File: config.mk
export PLATFORM = asap7
export DESIGN_NAME = qpsk_carrier_modulator
export DESIGN_NICKNAME = d
export VERILOG_FILES = /design/src/rtl/qpsk_carrier_modulator.sv
export SDC_FILE = /design/constraint.sdc
export NUM_CORES = 1
export LEC_CHECK = 0
export BUFFER_PORTS_ARGS = -buffer_cell BUFx4_ASAP7_75t_R
export CELL_PAD_IN_SITES_DETAIL_PLACEMENT = 1
export CELL_PAD_IN_SITES_GLOBAL_PLACEMENT = 2
export CORE_AREA = 0.8 0.8 12 8.9
export CORNER = TC
export DETAILED_ROUTE_END_ITERATION = 6
export DIE_AREA = 0 0 12.8 9.7
export GPL_ROUTABILITY_DRIVEN = 1
export PLACE_DENSITY = 0.86
export RECOVER_POWER = 100
export SLEW_MARGIN = 20
export SYNTH_ARGS = -nofsm -noshare
export SYNTH_HDL_FRONTEND = slang
export SYNTH_SLANG_ARGS = --single-unit
File: constraint.sdc
# times in ps, capacitances in fF
create_clock -name clk -period 514 [get_ports clk]
set_clock_uncertainty 20 [all_clocks]
set_input_delay 51.4 -clock clk [delete_from_list [all_inputs] [get_ports clk]]
set_output_delay 51.4 -clock clk [all_outputs]
set_load 1 [all_outputs]
File: src/rtl/qpsk_carrier_modulator.sv
// QPSK modulator: Gray-coded dibit selects a 45/135/225/315 deg phase offset into a quarter-wave sine ROM.
// OUT_W defaults to 16; QPSK_PERIOD_ALIGN_EN latches the symbol only at carrier wrap.
module qpsk_carrier_modulator #(
   parameter int OUT_W  = 16,
   parameter int N_SAMP = 64
) (
   input  logic                    clk,
   input  logic                    rst,
   input  logic [1:0]              in,
   output logic signed [OUT_W-1:0] out
);

   localparam int IDX_W = $clog2(N_SAMP);
   localparam int QW    = N_SAMP / 4;
   localparam logic [IDX_W-1:0] ONE = IDX_W'(1);
   localparam logic [IDX_W-2:0] QTR = (IDX_W-1)'(QW);

   // Elaboration-time ROM entry: rounded sine for the first quarter (all values >= 0).
   function automatic logic signed [OUT_W-1:0] rom_val(input int k);
      real amp;
      real x;
      amp = (2.0 ** (OUT_W - 1)) - 1.0;
      x   = $sin(2.0 * 3.14159265358979323846 * real'(k) / real'(N_SAMP)) * amp;
      return OUT_W'($rtoi(x + 0.5));
   endfunction

   function automatic logic [IDX_W-1:0] sym_off(input logic [1:0] sym);
      case (sym)
         2'b00:   sym_off = IDX_W'(1 * N_SAMP / 8);
         2'b01:   sym_off = IDX_W'(3 * N_SAMP / 8);
         2'b11:   sym_off = IDX_W'(5 * N_SAMP / 8);
         default: sym_off = IDX_W'(7 * N_SAMP / 8);
      endcase
   endfunction

   logic signed [OUT_W-1:0] qrom [0:QW];

   for (genvar i = 0; i <= QW; i++) begin : g_rom
      localparam logic signed [OUT_W-1:0] VAL = rom_val(i);
      assign qrom[i] = VAL;
   end

   logic [IDX_W-1:0]        idx;
   logic [1:0]              sym_eff;
   logic [IDX_W-1:0]        addr;
   logic [IDX_W-2:0]        sub_lo;
   logic [IDX_W-2:0]        sub_hi;
   logic signed [OUT_W-1:0] sample;

`ifdef QPSK_PERIOD_ALIGN_EN
   logic [1:0] sym_reg;

   // Symbol is only allowed to change on the edge that wraps the carrier.
   always_ff @(posedge clk or posedge rst) begin
      if (rst)
         sym_reg <= 2'b00;
      else if (idx == IDX_W'(N_SAMP - 1))
         sym_reg <= in;
   end

   assign sym_eff = sym_reg;
`else
   assign sym_eff = in;
`endif

   // NOTE: every variable gets a default before the case so no latch can be inferred.
   always_comb begin
      addr   = idx + sym_off(sym_eff);
      sub_lo = {1'b0, addr[IDX_W-3:0]};
      sub_hi = QTR - sub_lo;
      sample = '0;
      case (addr[IDX_W-1:IDX_W-2])
         2'b00:   sample = qrom[sub_lo];
         2'b01:   sample = qrom[sub_hi];
         2'b10:   sample = -qrom[sub_lo];
         default: sample = -qrom[sub_hi];
      endcase
   end

   // NOTE: non-blocking assignments keep all registers updating from pre-edge values.
   always_ff @(posedge clk or posedge rst) begin
      if (rst) begin
         idx <= '0;
         out <= '0;
      end else begin
         idx <= idx + ONE;
         out <= sample;
      end
   end

endmodule

After elaboration in Yosys (flattened, before gate mapping)
Memories as Yosys holds them, arrays and structs flattened.
Index checks and enable logic that the tools add are counted.
{"block": "word_totals", "reg_bits": 22, "rom_bits": 1024, "input_bits": 4, "out_inout_bits": 16, "wordCells": 25, "mem_count": 2}
{"name": "(no name shown)", "words": 32, "width": 16, "rd": 1, "rd_clocked_by_memory_dff": 0, "wr": 0, "line": "76", "rtl": "default: sample = -qrom[sub_hi];"}
{"name": "(no name shown)", "words": 32, "width": 16, "rd": 1, "rd_clocked_by_memory_dff": 0, "wr": 0, "line": "75", "rtl": "2'b10: sample = -qrom[sub_lo];"}
{"block": "classes", "add_sub_neg": 5, "n_lt_le_gt_ge": 2, "eq_ne": 4, "muxes": 6, "bitwise_logic": 2, "n_reduce_logical": 2}
{"cell": "16-bit 2-to-1 mux", "count": 4}
{"cell": "16-bit case mux with 3 select lines", "count": 1}
{"cell": "16-bit negation", "count": 2}
{"cell": "6-bit case mux with 3 select lines", "count": 1}
{"cell": "6-bit greater-or-equal comparator, second input constant", "count": 2}
{"cell": "6-bit by 1-bit adder with 6-bit output, second input constant", "count": 1}
{"cell": "6-bit adder", "count": 1}
{"cell": "4-bit inverter with 6-bit output", "count": 1}
{"cell": "5-bit inverter with 6-bit output", "count": 1}
{"cell": "5-bit by 4-bit subtractor with 5-bit output, first input constant", "count": 1}
{"cell": "2-bit by 1-bit equality test with 1-bit output, second input constant", "count": 2}
{"cell": "2-bit equality test, second input constant", "count": 2}
{"cell": "2-bit logical NOT", "count": 2}

Longest topological paths before layout
Gate-level depths: netlist (run 1).
{"block": "depth", "word_depth": 10, "depth_mapped": 10, "ltp_nobuf": 8}

Worst setup path after synthesis (run 1)
No wires, ideal clock.
{"block": "synth_path", "path_kind": "register to register", "startpoint": "register idx[3]", "endpoint": "register out[3]", "arrival_time_ps": 406.8, "t_required_ps": 470.3, "slack_ps": 63.5, "path_stages_with_launch": 10, "path_buffers": 4, "cell_sequence": "DFFASRHQNx1 > INVx1 > BUFx2 > FAx1 > BUFx2 > BUFx2 > BUFx2 > AND2x2 > OA222x2 > AOI21x1"}
{"block": "synth_via", "elab_chain_len": 8}
{"item": "from (decl)", "line": "43", "rtl": "logic [IDX_W-1:0] idx;"}
{"item": "from (signal assigned)", "line": "86", "rtl": "idx <= idx + ONE;"}
{"item": "6-bit adder *", "line": "68", "rtl": "addr = idx + sym_off(sym_eff);"}
{"item": "5-bit by 4-bit subtractor with 5-bit output", "line": "70", "rtl": "sub_hi = QTR - sub_lo;"}
{"item": "5-bit inverter with 6-bit output (not written as such)", "line": "74, 76"}
{"item": "memory 32 x 16 bit"}
{"item": "16-bit 2-to-1 mux (not written as such) (2 in series)", "line": "76"}
{"item": "16-bit negation", "line": "76"}
{"item": "16-bit case mux with 3 select lines *", "line": "72", "rtl": "case (addr[IDX_W-1:IDX_W-2])"}
{"item": "via sample[3]", "line": "48", "rtl": "logic signed [OUT_W-1:0] sample;"}
{"item": "to (signal assigned)", "line": "87", "rtl": "out <= sample;"}
{"item": "to (decl)", "line": "10", "rtl": "output logic signed [OUT_W-1:0] out"}
Mark *: on every way through the listed nets, which the timed path passes. The rest lies on a longest branch. The select of a mux whose other input is x is not followed.

Worst setup path after layout (run 1)
{"block": "layout_path", "startpoint": "register idx[4]", "endpoint": "register out[7]"}
{"block": "layout_via", "elab_chain_len": 3}
{"item": "6-bit adder *", "line": "68"}
{"item": "2-bit equality test, or another cell as far along", "line": "72"}
{"item": "16-bit case mux with 3 select lines *", "line": "72"}
{"item": "via sample[7]", "line": "48"}
Mark *: on every way through the listed nets, which the timed path passes. The rest lies on a longest branch.

==> results.md, run 1 <==
- Critical Path RT: 534 ps
- Synthesized area: 33.99 sq um
- Worst path slowest cell: BUFx2
- Max-slew violation count: 0
- R2R Setup Slk: 85 ps
- Routability cong.: 0.5549
- Period utilisation layout: 83.55%
- Hold Vio Cnt, Final: 0
- Worst EP arrival: 449 ps
- Routed wl M4: 76 um
- CTS tree: built
- Worst Reg-to-Reg Cells: 8
- Core area: 87.52 sq um
- Distinct cells, synth: 35
- Util after Layout: 42.48%
- Max Clk Rate: 2329 MHz
- # fillers: 573
- Drt pass-1 iters: 2
- Area delta synth->final: 9.395%
- Pre-CTS WS: 91.52 ps
- Max cap viols: 0
- Post-layout power: 0.1426 mW
- RSZ-0062 raised after global routing: no
- Critical path class: register to register
- Cell area after layout: 37.18 sq um
- Worst reg2reg startpoint: idx[4]
- Max VDD drop: 1385 uV
- Highest-count cells in the layout ignoring fill and taps: AO21x1 (35), INVx1 (24)
- FP Rows: 29
- Slew headroom: 36.01%
- Tmin final: 429.5 ps
- DRC errors left: 0
- Avg Synthesized Cell Area: 0.1201 sq um
- Pwr Density: 3834 nW/um^2
- Initial Utilization: 38.83%
- Worst-Skew Late Latency: 54 ps
- Dpl hpwl: 534.8 um
- H-tree lvl count: 1
- Fin Hold WS: 32.91 ps
- Status: finished clean
- Max Fanout on Critical Path: 31
- CTS root buffer: BUFx4
- M3 wire len: 364 um
- Die ar.: 124.2 sq um
- Via count: 2764
- Port Buffers: 19
- Final setup TNS: 0 ps
- WL per Instance: 2.238 um
- Post_cts resized: 0
- Mapped Cells: 283
- Cell Area, Placed: 36.93 sq um
- Share of layout cells above drive strength 1: 34.87%
- Reg area: 8.340 sq um
- Slew @ Worst Pin: 204.8 ps
- Clock-pin slew on the worst setup and hold paths: 25 ps
- HP Class: primary input to async pin
- Post-Route WL: 810 um
- Via-to-Cell Ratio: 7.635
- Nets: 311
- GRT Residual Overflow: 0
- Die Y-Extent: 9.700 um
- Crit path launch type: register
- Ports: 20
- Worst path max stage delay: 74 ps
- Num CTS Buffers: 3
- Vias in the first global route: 2407
- Pin count of the biggest net entering global routing: 41
- Most common cell after layout, fill and taps aside: AO21x1
- Total track usage: 7.959%
- Sequential area share after synthesis: 24.54%
- R2R Path End: out[7]
- Antenna diodes: 0
- Final setup vio count: 0
- Post-route ant nets: 0
- Area occupied by multi-input gates: 22.34 sq um
- Placed Instances: 359
- Post-synth ARST share: 100.0%
- Setup bufs post-CTS: 0
- Final setup margin: 84.54 ps
- Longest Clk Path Bufs: 2
- First-pass GRT wire length: 1269 um
- Lkg Pwr: 30.79 nW
- Synth warn: 1
- Iter 0 DRT Violations: 85
- Crit. End Element: register
- Post-CTS Hold Buffers: 0
- Final Non-Filler Cells: 362
- Top FF cell, synth: DFFASRHQNx1
- Yosys reg bits: 22
- Chip Width: 12.80 um
- M2 Wirelength: 362 um
- Critical-path cell list: INVx1, FAx1, BUFx2, NAND2x1, OA211x2, AO21x1, XNOR2x2, NOR2x1
- Clock sink total: 22
==> kinds of logic (layout without fill, tap and decap cells) <==
family / Yosys count / in the layout / share of synthesized area [%]
AOI/OAI and AO/OA: 99 / 99 / 32.82
and+or+nand+nor: 87 / 87 / 22.87
buffers and inverters: 53 / 53 / 9.610
DFF: 22 / 22 / 24.54
xor gates and xnor gates: 19 / 19 / 9.052
adders and majority gates: 2 / 2 / 0.9867
other: 1 / 22 / 0.1287
==> registers in the layout, indices dropped and copies added, names as in the netlist <==
| name | cells |
|---|---|
| idx | 6 |
| out | 16 |
==> routing by layer <==
layer / global-route usage [%] / part of all wire, % / vias to the layer above
M4: 2.379 / 9.4 / 13
M1: - / - / 1006
M6: 0 / 0 / 0
M3: 14.13 / 45 / 178
M5: 0.7973 / 0.86 / 0
M2: 21.49 / 45 / 1567
M7: 0 / 0 / -
==> worst max path at each step <==
| stage | to | start | depth (start not counted) | slack, ps |
|---|---|---|---|---|
| CTS | out[4] | idx[4] | 8 | 101 |
| floorplan | out[3] | idx[3] | 9 | 63 |
| detailed placement | out[4] | in[1] | 9 | 92 |
| finish | out[7] | idx[4] | 8 | 85 |
| global placement | out[4] | in[1] | 9 | 92 |
| global route | out[7] | idx[4] | 8 | 70 |
==> layout make-up <==
class	count	share of cell area, %
Inverter	24	2.824
Tie cell	22	2.588
Sequential cell	22	22.43
Clock buffer	3	0.8235
Multi-Input combinational cell	207	60.08
Timing Repair Buffer	26	6.706
Tap cell	58	4.549
==> power by group <==
| part | switching, mW | internal (mW) |
|---|---|---|
| clock network | 0.0165 | 0.0107 |
| logic | 0.0310 | 0.0346 |
| registers | 0.00160 | 0.0481 |
| total | 0.0492 | 0.0934 |
==> cell usage after synthesis, drive strengths merged, types with 2 or more instances <==
cell type / number / share of area [%]
OR2: 7 / 1.8
OA21: 13 / 3.9
BUF: 29 / 6.5
INV: 24 / 3.1
OR3: 11 / 2.8
NAND2: 13 / 3.3
AO21: 35 / 9.0
AOI21: 7 / 2.4
AOI211: 3 / 1.5
XOR2: 6 / 2.8
AND3: 15 / 3.9
OR4: 3 / 0.90
AND4: 3 / 0.90
OA211: 11 / 3.8
NOR2: 12 / 3.1
OA22: 3 / 1.3
AO221: 6 / 2.6
XNOR2: 13 / 6.2
AO22: 4 / 1.5
OAI22: 2 / 0.86
AND2: 22 / 5.7
OAI21: 4 / 1.4
DFFASRHQN: 22 / 25
AO32: 7 / 2.4
==> critical path, delay by kind of cell, from the launching register on <==
kind	cells	cell delay, ps
AO/OA/AOI/OAI	2	78
XOR/XNOR	1	27
adder cells (fa/ha/maj)	1	52
buffers and inverters	2	97
flip-flops	1	73
AND/OR/NAND/NOR	2	60
Note: power is estimated with default switching activity, not from simulation.
==> inputs of run 2 (changes only) <==
- CORE_AREA: 0.8 0.8 12 8.9 -> 0.8 0.8 12.6 9.3
- DIE_AREA: 0 0 12.8 9.7 -> 0 0 13.4 10.1
- PLACE_DENSITY: 0.86 -> 0.82
- clock period: 514 -> 380 ps (I/O delays scaled with it)
==> run 2 against run 1 <==
  * Via count is 2.4% higher
  * Critical path type unchanged
  * Die area increased by 9.0%
  * Final cell count grew 7.2%
  * Register-to-register slack got worse by 73 ps
  * Critical path depth grew 1
  * Global-route usage is essentially flat
  * Sequential cell count unchanged
  * Total power up 50%
  * Maximum frequency up 17%
  * Highest routed layer unchanged
  * Combinational power increased by 52%
  * Non-clock buffer count is 20 higher
==> results.md, run 2 (same netlist as run 1, synthesis figures left out) <==
- First-pass GRT wire length: 1333 um (was 1269 um)
- M3 wire len: 406 um (was 364 um)
- Worst-Skew Late Latency: 55 ps (was 54 ps)
- R2R Path End: out[4] (was out[7])
- Pin count of the biggest net entering global routing: 41 (unchanged)
- Max Used Layer: M5 (unchanged)
- Longest Clk Path Bufs: 2 (unchanged)
- Worst Reg-to-Reg Cells: 9 (was 8)
- Via count: 2829 (was 2764)
- Final setup vio count: 0 (unchanged)
- Max Clk Rate: 2713 MHz (was 2329 MHz)
- Area delta synth->final: 17.59% (was 9.395%)
- Post-Route WL: 871 um (was 810 um)
- Initial Utilization: 34.49% (was 38.83%)
- Switching power: 0.07063 mW (was 0.04916 mW)
- Antenna diodes: 0 (unchanged)
- Total track usage: 7.974% (was 7.959%)
- Nets: 332 (was 311)
- Port Buffers: 19 (unchanged)
- Num CTS Buffers: 3 (unchanged)
- Post-layout power: 0.2138 mW (was 0.1426 mW)
- Sw Ratio: 33.03% (was 34.48%)
- Slew headroom: 37.51% (was 36.01%)
- WL per Instance: 2.245 um (was 2.238 um)
- Chip Width: 13.40 um (was 12.80 um)
- Vias in the first global route: 2520 (was 2407)
- Area occupied by multi-input gates: 22.74 sq um (was 22.34 sq um)
- Via-to-Cell Ratio: 7.291 (was 7.635)
- Worst path slowest cell: DFFASRHQNx1 (was BUFx2)
- Core area: 98.53 sq um (was 87.52 sq um)
- Critical Path RT: 400 ps (was 534 ps)
- Routability cong.: 0.5668 (was 0.5549)
- Worst reg2reg startpoint: idx[4] (unchanged)
- Highest-count cells in the layout ignoring fill and taps: AO21x1 (35), INVx1 (23), BUFx4 (22), DFFASRHQNx1 (22), TIEHIx1 (22) (was AO21x1 (35), INVx1 (24))
- Max VDD drop: 1492 uV (was 1385 uV)
- Clock-pin slew on the worst setup and hold paths: 27 ps (was 25 ps)
- HP Class: primary input to async pin (unchanged)
- Gate power share: 46.7% (was 46.1%)
- # fillers: 623 (was 573)
- RSZ-0062 raised after global routing: no (unchanged)
- Sequential share of power: 31.4% (was 34.8%)
- Worst path max stage delay: 67 ps (was 74 ps)
- Crit path launch type: register (unchanged)
- Clk pwr share: 21.9% (was 19.1%)
- Int Pwr: 0.1432 mW (was 0.09337 mW)
- Max-slew violation count: 0 (unchanged)
- Reg area: 8.340 sq um (unchanged)
- Tmin final: 368.6 ps (was 429.5 ps)
- Worst path bufs/invs: 2 (unchanged)
- DRC errors left: 0 (unchanged)
- Largest regs: out (16), idx (6) (unchanged)
- Dpl hpwl: 613.3 um (was 534.8 um)
- CTS tree: built (unchanged)
- Max reg flops: 16 (unchanged)
- Hold Vio Cnt, Final: 0 (unchanged)
- Placed Instances: 381 (was 359)
- Critical path class: register to register (unchanged)
- Clock sink total: 22 (unchanged)
- Period utilisation layout: 96.99% (was 83.55%)
- Worst EP arrival: 389 ps (was 449 ps)
- Routed wl M4: 80 um (was 76 um)
- Drt pass-1 iters: 4 (was 2)
- FP Rows: 31 (was 29)
- Slew @ Worst Pin: 200.0 ps (was 204.8 ps)
- Share of layout cells above drive strength 1: 40.18% (was 34.87%)
- Status: finished clean (unchanged)
- Die ar.: 135.3 sq um (was 124.2 sq um)
- GRT Residual Overflow: 0 (unchanged)
- Most common cell after layout, fill and taps aside: AO21x1 (unchanged)
- Biggest register: out (unchanged)
- Max cap viols: 0 (unchanged)
- Iter 0 DRT Violations: 73 (was 85)
- Die Y-Extent: 10.10 um (was 9.700 um)
- Final Non-Filler Cells: 388 (was 362)
- CTS root buffer: BUFx4 (unchanged)
- Cell area after layout: 39.96 sq um (was 37.18 sq um)
- Crit. End Element: register (unchanged)
- Util after Layout: 40.56% (was 42.48%)
- Cell Area, Placed: 39.34 sq um (was 36.93 sq um)
- Ports: 20 (unchanged)
- Top cell family by delay on the critical path: XOR/XNOR gates (was buffers and inverters)
- Post-route ant nets: 0 (unchanged)
- Critical-path cell list: INVx1, FAx1, XNOR2x1, XNOR2x2, BUFx3, AND3x1, AO21x1, AOI22x1, OA211x2 (was INVx1, FAx1, BUFx2, NAND2x1, OA211x2, AO21x1, XNOR2x2, NOR2x1)
- Lkg Pwr: 34.83 nW (was 30.79 nW)
- M2 Wirelength: 375 um (was 362 um)
- R2R Setup Slk: 11 ps (was 85 ps)
- Post-CTS Hold Buffers: 0 (unchanged)
- Max Fanout on Critical Path: 7 (was 31)
- Pwr Density: 5351 nW/um^2 (was 3834 nW/um^2)
- H-tree lvl count: 1 (unchanged)
## run 2: cell types whose count changed in the layout (fill, tap and decap cells not counted), sizes merged
cell,change
XNOR2,+1
BUF,+21
## run 2: power by group through the flow
stage / combinational (mW) / sequential, mW / clock, mW
after floorplan: 0.0722 / 0.0685 / 0
after global placement: 0.0992 / 0.0689 / 0
after detailed placement: 0.0996 / 0.0690 / 0
after CTS: 0.101 / 0.0672 / 0.0482
after global routing: 0.104 / 0.0674 / 0.0504
final: 0.0999 / 0.0672 / 0.0468
## run 2: per-stage QoR
| step | setup TNS (ps) | hold slack [ps] | setup slack, ps |
|---|---|---|---|
| 3_3_place_gp | -151.3 | 56.79 | -20.96 |
| 5_1_grt | 0 | 23.25 | 1.009 |
| 4_1_cts | 0 | 19.71 | 2.078 |
| 6_report | 0 | 16.91 | 11.42 |
| 3_5_place_dp | -222.6 | 57.15 | -26.28 |
| 2_1_floorplan | -210.0 | 29.94 | -27.74 |
## run 2: worst max path at each step
stage               startpoint       to  slack, ps  cells after the start
finish                  idx[4]   out[4]         11                      9
CTS                     idx[4]   out[5]          2                      9
detailed placement       in[1]  out[11]        -26                     10
global placement         in[1]   out[9]        -21                      9
global route            idx[4]   out[4]          1                      9
floorplan               idx[3]   out[9]        -28                      9
## run 2: layout make-up
cell class / instances / share of cell area [%]
tap: 62 / 4.524
multi-input combinational: 208 / 56.91
clock buffer: 4 / 1.204
tie: 22 / 2.408
inverter: 24 / 2.663
sequential: 22 / 20.87
timing repair buffer: 46 / 11.42
## run 2: routing by layer
metal / track usage, % / up-vias
M7: 0 / -
M6: 0 / 0
M5: 0.9622 / 0
M4: 2.253 / 12
M3: 15.09 / 172
M2: 20.32 / 1597
M1: - / 1048
## run 2: repair_timing
item / in CTS / in global routing
setup endpoints to repair: 13 / 6
resized for setup: 0 / 1
pin swaps: 2 / 3
hold endpoints to repair: 0 / 0
cloned: 1 / 0
setup buffers: 1 / 1
## run 2: worst reg2reg max path, stage delays in order (launching register included)
cell and delay (ps):
DFFASRHQNx1 67, INVx1 17, FAx1 29, XNOR2x1 35
XNOR2x2 56, BUFx3 34, AND3x1 24, AO21x1 25
AOI22x1 16, OA211x2 30
